[src/rtl/inst_queue_pkg.sv]
// Shared types for the instruction queue: queue entry layout and default depth.
package rv32i_types;

    localparam int IQ_DEPTH = 16;

    typedef struct packed {
        logic [63:0] inst;
        logic        branch_pred;
    } iq_entry_t;

endpackage

[src/rtl/inst_queue_if.sv]
// Fetch-to-dispatch instruction queue bus; master is the fetch/dispatch side, slave is the queue.
interface inst_queue_if
    import rv32i_types::*;
#(
    parameter int DEPTH = IQ_DEPTH
) ();

    logic                     branch_mispredict;
    logic                     enq_valid;
    logic [63:0]              enq_inst;
    logic                     enq_branch_pred;
    logic                     full;
    logic                     almost_full;
    logic                     deq_ready;
    logic                     deq_valid;
    logic [63:0]              deq_inst;
    logic                     deq_branch_pred;
    logic [$clog2(DEPTH):0]   count;

    modport master (
        output branch_mispredict, enq_valid, enq_inst, enq_branch_pred, deq_ready,
        input  full, almost_full, deq_valid, deq_inst, deq_branch_pred, count
    );

    modport slave (
        input  branch_mispredict, enq_valid, enq_inst, enq_branch_pred, deq_ready,
        output full, almost_full, deq_valid, deq_inst, deq_branch_pred, count
    );

endinterface

[src/rtl/inst_queue.sv]
// Circular first-word-fall-through instruction queue between fetch and decode/dispatch.
// Define IQ_BYPASS_EN to let an enqueued word reach dispatch in the same cycle when the queue is empty.
module inst_queue
    import rv32i_types::*;
#(
    parameter int DEPTH     = IQ_DEPTH,
    parameter int AFULL_THR = DEPTH - 2
) (
    input logic         clk,
    input logic         rst,
    inst_queue_if.slave iq
);

    localparam int PTR_W = $clog2(DEPTH);
    localparam int CNT_W = PTR_W + 1;
    localparam logic [CNT_W-1:0] FULL_CNT  = CNT_W'(DEPTH);
    localparam logic [CNT_W-1:0] AFULL_CNT = CNT_W'(AFULL_THR);

    iq_entry_t        entries [DEPTH];
    iq_entry_t        head_entry;
    logic [PTR_W-1:0] head;
    logic [PTR_W-1:0] tail;
    logic [CNT_W-1:0] count_q;
    logic             full;
    logic             empty;
    logic             write_en;
    logic             pop;
    logic             out_valid;
    logic [63:0]      out_inst;
    logic             out_pred;

    assign full       = (count_q == FULL_CNT);
    assign empty      = (count_q == '0);
    assign head_entry = entries[head];

    // Full is taken from the registered count only, so a pop never opens room for a same-cycle push.
    always_comb begin
        out_valid = !empty && !iq.branch_mispredict;
        out_inst  = out_valid ? head_entry.inst : '0;
        out_pred  = out_valid ? head_entry.branch_pred : 1'b0;
        write_en  = iq.enq_valid && !full && !iq.branch_mispredict;
`ifdef IQ_BYPASS_EN
        if (empty && iq.enq_valid && !iq.branch_mispredict) begin
            out_valid = 1'b1;
            out_inst  = iq.enq_inst;
            out_pred  = iq.enq_branch_pred;
            write_en  = !iq.deq_ready;
        end
`endif
        pop = out_valid && iq.deq_ready && !empty;

        iq.full            = full;
        iq.almost_full     = (count_q >= AFULL_CNT);
        iq.count           = count_q;
        iq.deq_valid       = out_valid;
        iq.deq_inst        = out_inst;
        iq.deq_branch_pred = out_pred;
    end

    always_ff @(posedge clk) begin
        if (rst || iq.branch_mispredict) begin
            head    <= '0;
            tail    <= '0;
            count_q <= '0;
        end else begin
            if (write_en) tail <= tail + PTR_W'(1);
            if (pop)      head <= head + PTR_W'(1);
            count_q <= count_q + CNT_W'(write_en) - CNT_W'(pop);
        end
    end

    // Storage is never cleared; validity comes from count alone.
    always_ff @(posedge clk) begin
        if (write_en && !rst) begin
            entries[tail] <= {iq.enq_inst, iq.enq_branch_pred};
        end
    end

endmodule

[src/flat_wrapper.sv]
// flat-port wrapper written by rule: the top's interface ports become plain ports
module inst_queue_flat import rv32i_types::*;
#(
    parameter int DEPTH     = IQ_DEPTH,
    parameter int AFULL_THR = DEPTH - 2
)
  (clk, rst, iq_branch_mispredict, iq_enq_valid, iq_enq_inst, iq_enq_branch_pred, iq_deq_ready, iq_full, iq_almost_full, iq_deq_valid, iq_deq_inst, iq_deq_branch_pred, iq_count);
  inst_queue_if #(.DEPTH(DEPTH)) iq_i ();
  input logic clk;
  input logic rst;
  input wire logic [$bits(iq_i.branch_mispredict)-1:0] iq_branch_mispredict;
  input wire logic [$bits(iq_i.enq_valid)-1:0] iq_enq_valid;
  input wire logic [$bits(iq_i.enq_inst)-1:0] iq_enq_inst;
  input wire logic [$bits(iq_i.enq_branch_pred)-1:0] iq_enq_branch_pred;
  input wire logic [$bits(iq_i.deq_ready)-1:0] iq_deq_ready;
  output wire logic [$bits(iq_i.full)-1:0] iq_full;
  output wire logic [$bits(iq_i.almost_full)-1:0] iq_almost_full;
  output wire logic [$bits(iq_i.deq_valid)-1:0] iq_deq_valid;
  output wire logic [$bits(iq_i.deq_inst)-1:0] iq_deq_inst;
  output wire logic [$bits(iq_i.deq_branch_pred)-1:0] iq_deq_branch_pred;
  output wire logic [$bits(iq_i.count)-1:0] iq_count;
  assign iq_i.branch_mispredict = iq_branch_mispredict;
  assign iq_i.enq_valid = iq_enq_valid;
  assign iq_i.enq_inst = iq_enq_inst;
  assign iq_i.enq_branch_pred = iq_enq_branch_pred;
  assign iq_i.deq_ready = iq_deq_ready;
  assign iq_full = iq_i.full;
  assign iq_almost_full = iq_i.almost_full;
  assign iq_deq_valid = iq_i.deq_valid;
  assign iq_deq_inst = iq_i.deq_inst;
  assign iq_deq_branch_pred = iq_i.deq_branch_pred;
  assign iq_count = iq_i.count;
  inst_queue #(.DEPTH(DEPTH), .AFULL_THR(AFULL_THR)) u_core (.clk(clk), .rst(rst), .iq(iq_i));
endmodule
[config.mk]
export PLATFORM = asap7
export DESIGN_NAME = inst_queue_flat
export DESIGN_NICKNAME = d
export VERILOG_FILES = /design/src/rtl/inst_queue_pkg.sv /design/src/rtl/inst_queue_if.sv /design/src/rtl/inst_queue.sv /design/src/flat_wrapper.sv
export SDC_FILE = /design/constraint.sdc
export NUM_CORES = 1
export LEC_CHECK = 0
export BUFFER_PORTS_ARGS = -buffer_cell BUFx2_ASAP7_75t_R
export CORE_UTILIZATION = 55
export CORNER = WC
export CTS_BUF_LIST = BUFx8_ASAP7_75t_R
export DETAILED_ROUTE_END_ITERATION = 7
export HOLD_SLACK_MARGIN = 3.0
export PLACE_DENSITY = 0.77
export SYNTH_ARGS = -nofsm -noshare
export SYNTH_HDL_FRONTEND = slang
export SYNTH_SLANG_ARGS = --single-unit
[constraint.sdc]
# times in ps, capacitances in fF
create_clock -name clk -period 483 [get_ports clk]
set_input_delay 96.6 -clock clk [delete_from_list [all_inputs] [get_ports clk]]
set_output_delay 96.6 -clock clk [all_outputs]
set_load 2 [all_outputs]
==> results of run 1 <==
==> logic make-up after synthesis <==
family,Yosys count
DFF,1057
buffers and inverters,919
and+or+nand+nor,1763
xor gates and xnor gates,5
AOI/OAI and AO/OA,1898
adders and majority gates,1
==> routing by layer <==
metal | global-route usage | vias up
M1 | - | 19091
M2 | 0.302 | 27195
M3 | 0.251 | 2815
M4 | 0.0266 | 321
M5 | 0.0232 | 0
M6 | 0 | 0
M7 | 0 | -
==> Yosys cell counts, drive strengths merged <==
library cell,count,share of area
DFFHQN,1057,0.43
NAND2,917,0.11
OA21,716,0.10
AO21,653,0.080
BUF,580,0.063
NOR2,460,0.056
INV,339,0.021
OA211,326,0.053
AND2,206,0.025
OR3,140,0.017
OAI21,134,0.022
AO32,65,0.011
AND3,14,0.0017
OR4,9,0.0013
AND4,7,0.0010
XNOR2,5,0.0011
AND5,3,0.00049
AOI21,3,0.00049
OR5,3,0.00049
OR2,2,0.00024
AOI211,1,0.00024
FA,1,0.00029
NAND3,1,0.00022
NOR3,1,0.00022
==> timing repair <==
item	4_1_cts	5_1_grt
hold buffers	42	11
setup buffers	0	16
endpoints found under the setup margin	837	857
endpoints found under the hold margin	300	31
gates cloned	0	4
resized for setup	46	124
pin swaps	4	12
==> final cells by class <==
| class | instances | area (um2) | share of cell area |
|---|---|---|---|
| Inverter | 339 | 15.2 | 0.0193 |
| Clock buffer | 161 | 28.2 | 0.0357 |
| Tap cell | 333 | 9.71 | 0.0123 |
| Timing Repair Buffer | 660 | 75.3 | 0.0955 |
| Multi-Input combinational cell | 3667 | 348 | 0.442 |
| Clock inverter | 69 | 3.54 | 0.00449 |
| Sequential cell | 1057 | 308 | 0.391 |
==> critical path: stages, from the launching register on <==
cell	delay, ps
DFFHQNx3_ASAP7_75t_R	112
BUFx6f_ASAP7_75t_R	43
BUFx12f_ASAP7_75t_R	35
BUFx12f_ASAP7_75t_R	40
OA211x2_ASAP7_75t_R	52
OR3x1_ASAP7_75t_R	47
OA21x2_ASAP7_75t_R	28
AO32x1_ASAP7_75t_R	59
BUFx3_ASAP7_75t_R	39
==> power by group <==
group / internal [mW] / switching [mW] / total, mW
logic: 0.263 / 0.177 / 0.448
registers: 2.19 / 0.0726 / 2.27
clock network: 0.904 / 0.727 / 1.63
==> registers in the layout, indices dropped and copies added, names as in the netlist, named ones only <==
| signal | flops |
|---|---|
| u_core.tail | 4 |
| u_core.head | 4 |
| u_core.iq.count | 5 |
| u_core.entries | 1040 |
==> worst max path at each step <==
stage	end	from	slack (ps)	depth (start not counted)
finish	iq_deq_inst[59]	flip-flop	-236	8
detailed placement	iq_deq_inst[59]	flip-flop	-89	8
global placement	iq_deq_inst[60]	flip-flop	-88	8
CTS	iq_deq_inst[60]	flip-flop	-253	8
global route	iq_deq_inst[13]	flip-flop	-259	9
floorplan	iq_deq_inst[10]	flip-flop	-4	8
==> through the flow <==
| stage | TNS, ps | total power, mW |
|---|---|---|
| final | -16731 | 4.35 |
| after CTS | -17456 | 4.35 |
| after detailed placement | -18231 | 2.77 |
| after global routing | -25312 | 4.45 |
| after floorplan | -228 | 2.70 |
| after global placement | -12809 | 2.76 |
==> impl_summary.md, run 1 <==
Placement
Prior to clock tree synthesis, the placed netlist has a worst setup slack of -88.7 ps. The cell total after placement is 5983. Routability-driven placement finished with a final weighted congestion of 0.574. Port buffering added 142 buffers. The detailed-placement wirelength estimate is 10100 um. Once placement finished, the instance area stood at 743 um2.

Power and ir drop
The leakage power total is 11900 nW. The worst ir drop on vdd is 2.62 mV. The power per standard cell area is 5520 nW/um2.

Global route
Across every metal layer, demand over resource in global routing totals 0.124. The first-pass GRT wire length is 23300 um. Entering global routing, the biggest net connects 49 pins. For this run the aggregate overflow at the end of global routing stands at 0. The via count of the first global-routing pass is 44238.

Drt
The detailed router finished its first iteration with 1160 violations. The wire length reported by the detailed router is 15200 um. The detailed-route via count is 49422.

Summed over all nets, wire length on M4 after detailed routing comes to 1700 um. Signal routing reaches up to M5. The M3 routed wirelength is 7390 um. The number of remaining DRC errors is 0. The total iterations of the first detailed-routing run is 4. Once detail routing completed, the nets flagged for antenna violations numbered 0. The M2 wire length is 5810 um.

The wire length per cell is 2.42 um. The via density per instance is 7.86.

Yosys
The post-synthesis compound-gate area fraction is 0.268. After synthesis, the largest family of logic cells by area is compound AO/OA/AOI/OAI gates. The adder-cell share of the synthesized area is 0.000285. The number of different library cells used by synthesis comes to 29. For this run, the number of Yosys warnings is 1.

The number of register bits inferred by synthesis is 1057. The post-synthesis cell count is 5643. The part of the Yosys area used for sequential elements is 0.431. The XOR/XNOR share of the synthesized area is 0.00112.

Summing every instance area after synthesis gives 716 um2. The average cell area after synthesis is 0.127 um2. Of the total synthesized cell area, the portion taken by AND, OR, NAND and NOR gates is 0.216. The post-synthesis net count is 5714.

Critical path
The highest fanout seen on the critical path is 21. STA classifies the critical path startpoint as a flip-flop. The data arrival time at the worst-slack endpoint is 622 ps. The worst setup path is captured at an output pin.

The launch instance of the worst register-to-register path is u_core.iq.count[2]. The worst-case reg-to-reg path depth is 9. The setup slack of the most critical reg-to-reg path is -20 ps.

The critical path class is reg2out. Data on the critical path is required at its endpoint by 386 ps. The endpoint identified for the worst register-to-register timing path is u_core.entries[0][55].

Final layout
The diode insertion count for antenna repair is 0. Leaving out fill and tap cells, the most frequent cells in the layout are DFFHQNx1_ASAP7_75t_R, NAND2x1_ASAP7_75t_R, OA21x2_ASAP7_75t_R. The layout has 6343 filler cells. The design area is 788 um2. Measured on the finished design, the core utilization comes to 0.609.

The layout-stage area growth over the synthesis result is 10.2%. The most frequent standard cell in the layout excluding fill and tap cells is DFFHQNx1_ASAP7_75t_R. The net count of the finished layout is 5928. In the final layout, the share of cells above drive strength 1 is 0.354. The non-filler instance count after layout is 6286.

Outcome
The run finished, with violations left. The checks that failed: setup timing.

STA
The number of setup violations in the final report is 424. At the pin with the least slew margin, the transition time is 153 ps. The hold violation total from the final report is 0. The max-slew headroom at the worst pin is 0.521. Timing would allow up to 1.39 GHz.

For the final database, setup skew stands at 11.6 ps. Of the available clock period, the critical path in the final layout requires 1.49. The number of slew-limit violations in the final report came to 0.

Final hold analysis gives a worst-case slack of 19.2 ps. The worst path in the final design needs a cycle of 719 ps, including I/O delays and setup. Setup repair after global routing could not meet its margin everywhere. In the post-route analysis, the smallest setup slack over all paths is -236 ps.

CTS
Clock tree synthesis selected as its root buffer the cell BUFx8_ASAP7_75t_R. The number of clock buffers added by TritonCTS is 132. After clock tree synthesis, the clock-pin slew on the worst setup and hold paths is 22 ps.

The CTS tree is built. The H-tree was split into 4 levels. The clock net in this run drives a total of 1057 sinks. At the later pin of the worst-skew pair, clock insertion delay measures 151 ps. The clock passes through at most 3 buffers.

Job
The max-cap check violation count is 0.

Die
The number of ports placed on the die boundary is 143. In this run the vertical extent of the chip is 38.1 um. The effective utilization at floorplan is 0.553.

The total core area is 1290 um2. The x dimension of the die is 38.1 um. Row generation in the floorplan step produced 133 rows. The die covers 1450 um2.

Hold path
The number of cells on the worst hold path is 2. The worst hold path begins at iq_enq_inst[62]. For hold timing, the worst endpoint is u_core.entries[8][63]. In this run the worst hold path is classified as in2reg.
(Power assumes the default switching activity.)
==> inputs of run 2 (changes only) <==
CTS_CLUSTER_DIAMETER = 40   (was not set)
GPL_TIMING_DRIVEN = 0   (was not set)
SLEW_MARGIN = 10   (was not set)
==> run 2 against run 1 <==
  * The run still ends with setup timing unresolved
  * Final area fell by 0.89%
  * Sequential cell count did not move
  * Sequential power barely moved
  * Register-to-register slack got worse by 55 ps
  * Critical endpoint is now iq_deq_inst[51]
  * Die area unchanged
  * Fmax decreased by 8.2%
  * Clock power hardly changed
  * Largest power group unchanged
  * Via count is 7.5% higher
  * Highest routed layer is now M6
  * Wire length grew 27%
  * Critical path depth grew 1
  * Core utilization fell by 0.54 points
==> impl_summary.md, run 2 (synthesis results as in run 1) <==
STA
The max-slew headroom at the worst pin is 0.451. At the pin with the least slew margin, the transition time is 176 ps. The number of setup violations in the final report is 1045. The hold violation total from the final report is 0. The clock tree skew after final layout is 13.5 ps. The final critical delay including setup and external delays is 783 ps. The number of slew-limit violations in the final report was 0. Setup repair after global routing could not meet its margin everywhere.

Setup slack on the critical path of the routed design comes to -300 ps. The upper clock frequency limit is 1.28 GHz. The final clock period utilization by the worst path is 1.62.

CTS
The clock transition at the register clock pins on the worst setup and hold paths after CTS is 23 ps. CTS built an H-tree with a depth of 4. The CTS tree is built. The clock network latency to the later pin of the worst-skew pair is 155 ps. In this run, CTS created clock tree buffers numbering 132.

The total clock sinks is 1057. The clock passes through at most 3 buffers. The tree is rooted in a BUFx8_ASAP7_75t_R.

Die
The chip height is 38.1 um. The x dimension of the die is 38.1 um. The cell row count is 133. The effective utilization at floorplan is 0.553. The die covers 1450 um2. The region available for standard cell placement spans 1290 um2. In this run the count of I/O pins placed on the die edge is 143.

Drt
The wire length reported by the detailed router is 19300 um. The routed layout has 53117 vias. Once detail routing completed, the nets flagged for antenna violations numbered 0. The wire length per cell is 3.01 um. The first detailed-routing pass took 4 iterations.

Dividing the detail-routed via count by the number of cells gives 8.29. The number of remaining DRC errors is 0. The detailed router finished its first iteration with 1180 violations.

Global route
Across every metal layer, demand over resource in global routing totals 0.156. The peak-usage layer in the global routing report is M2. In the global route stage, M4 resource usage came out at 0.0472. Entering global routing, the biggest net connects 17 pins.

The via count of the first global-routing pass was 45464. For this run, global-route usage on M2 was measured as 0.373. The total grt overflow is 0. In the global route stage, M3 resource usage came out at 0.316. The first-pass GRT wire length is 27600 um.

Critical path
The startpoint identified for the worst register-to-register timing path is u_core.iq.count[3]. STA puts the critical path data required time at 386 ps. STA classifies the critical path endpoint as an output pin. In this run the critical register-to-register path is captured at u_core.entries[6][55]. The startpoint kind of the worst setup timing path is a flip-flop.

In this run the worst setup path terminates at iq_deq_inst[51]. The setup slack of the most critical reg-to-reg path is -76 ps. The worst-case reg-to-reg path depth is 8. The data arrival time at the worst-slack endpoint is 686 ps. The critical path class is reg2out. The highest fanout seen on the critical path is 14.

Job
Max-cap violations in this run came to 0.

Power and ir drop
Of the total power, registers draw 0.518. Internal power comes to 3.37 mW. Summing internal, switching and leakage power gives 4.38 mW.

The share of total power dissipated in combinational logic is 0.108. The relative contribution of the clock network to total power is 0.374. Of the total power, the share spent switching nets is 0.227. The leakage power total is 11300 nW.

Dividing total power by cell area gives a power density of 5610 nW/um2. The switching power is 996 uW. The worst ir drop on vdd is 2.62 mV.

Final layout
The register with the most flip-flops in the layout has 1040 of them. In the layout the commonest cells are DFFHQNx1_ASAP7_75t_R, NAND2x1_ASAP7_75t_R, OA21x2_ASAP7_75t_R. The number of antenna diodes in the final layout is 0. The final-layout fill cell count is 6782. In the final layout, the share of cells above drive strength 1 is 0.368. The finished cells cover 781 um2.

The most flop-heavy register is u_core.entries. The net count of the finished layout is 6065. The library cell used most frequently in the layout, excluding fill and tap cells, is DFFHQNx1_ASAP7_75t_R.

The layout-stage area growth over the synthesis result is 9.19%.

Placement
The count of port buffers added during placement is 142. Once placement finished, the instance area stood at 740 um2. The detailed-placement wirelength estimate is 13800 um. Routability-driven placement finished with a final weighted congestion of 0.612.

Outcome
The final reports fail on setup timing. The run finished, with violations left.

Hold path
The class of the tightest hold or removal check is in2reg.
[run 2: cell count changes in the layout (fill, tap and decap cells not counted), moves of 3 or more]
cell,previous run,this run
BUFx10_ASAP7_75t_R,6,0
BUFx12f_ASAP7_75t_R,46,13
BUFx2_ASAP7_75t_R,286,543
BUFx3_ASAP7_75t_R,96,135
BUFx4f_ASAP7_75t_R,14,37
BUFx6f_ASAP7_75t_R,206,68
DFFHQNx3_ASAP7_75t_R,3,0
INVx1_ASAP7_75t_R,389,380
INVx2_ASAP7_75t_R,5,1
INVx3_ASAP7_75t_R,7,10
[run 2: how the worst min path moves through the flow]
stage | from | end | slack (ps) | cells past startpoint
detailed placement | u_core.entries[2][33] | u_core.entries[2][33] | 96 | 2
finish | iq_enq_branch_pred | u_core.entries[8][0] | 20 | 3
floorplan | u_core.entries[2][0] | u_core.entries[2][0] | 94 | 2
global placement | u_core.entries[2][33] | u_core.entries[2][33] | 97 | 2
CTS | iq_enq_inst[62] | u_core.entries[0][63] | 13 | 3
global route | iq_enq_inst[62] | u_core.entries[6][63] | 6 | 3
[run 2: critical path, stage by stage (launching register included)]
cell	delay, ps
DFFHQNx1_ASAP7_75t_R	83
BUFx6f_ASAP7_75t_R	44
BUFx6f_ASAP7_75t_R	41
BUFx6f_ASAP7_75t_R	58
OA211x2_ASAP7_75t_R	50
OR3x1_ASAP7_75t_R	51
OA21x2_ASAP7_75t_R	32
AO32x1_ASAP7_75t_R	58
BUFx2_ASAP7_75t_R	37
BUFx2_ASAP7_75t_R	32
[run 2: repair_timing]
item	4_1_cts	5_1_grt
setup buffers	6	0
hold buffers	65	0
gates resized for setup	146	14
cloned	5	0
pin swaps	2	0
hold endpoints to repair	390	0
setup endpoints to repair	1061	1078
[run 2: layout make-up]
class	count	area (um2)	share of cell area
well taps	333	9.71	0.0124
clock inverters	55	2.78	0.00356
multi-input cells	3667	348	0.445
plain buffers	579	53.0	0.0678
repair buffers	218	16.2	0.0207
inverters	339	14.9	0.0191
flip-flops and latches	1057	308	0.395
clock buffers	163	28.5	0.0365
[run 2: metrics by stage]
step                hold slack, ps  setup slack [ps]  instances  TNS (ps)  utilization
global route                  6.30              -323       6411    -71659        0.604
floorplan                     94.4             -3.57       5643      -228            -
detailed placement            96.2              -213       6118    -73574        0.572
global placement              96.5              -211       6118    -70108        0.572
finish                        20.1              -300       6411    -59138        0.604
CTS                           12.8              -292       6411    -56733        0.604
[run 2: metal layers]
layer	wire [um]	part of all wire
M7	0	0
M6	8	0.00041
M5	446	0.023
M4	2620	0.14
M3	9200	0.48
M2	7040	0.36
[run 2: power groups by stage]
| stage | clock network (mW) | registers, mW | logic [mW] |
|---|---|---|---|
| CTS | 1.63 | 2.27 | 0.468 |
| finish | 1.64 | 2.27 | 0.471 |
| floorplan | 0 | 2.33 | 0.375 |
| detailed placement | 0 | 2.33 | 0.456 |
| global placement | 0 | 2.33 | 0.453 |
| global route | 1.70 | 2.27 | 0.490 |
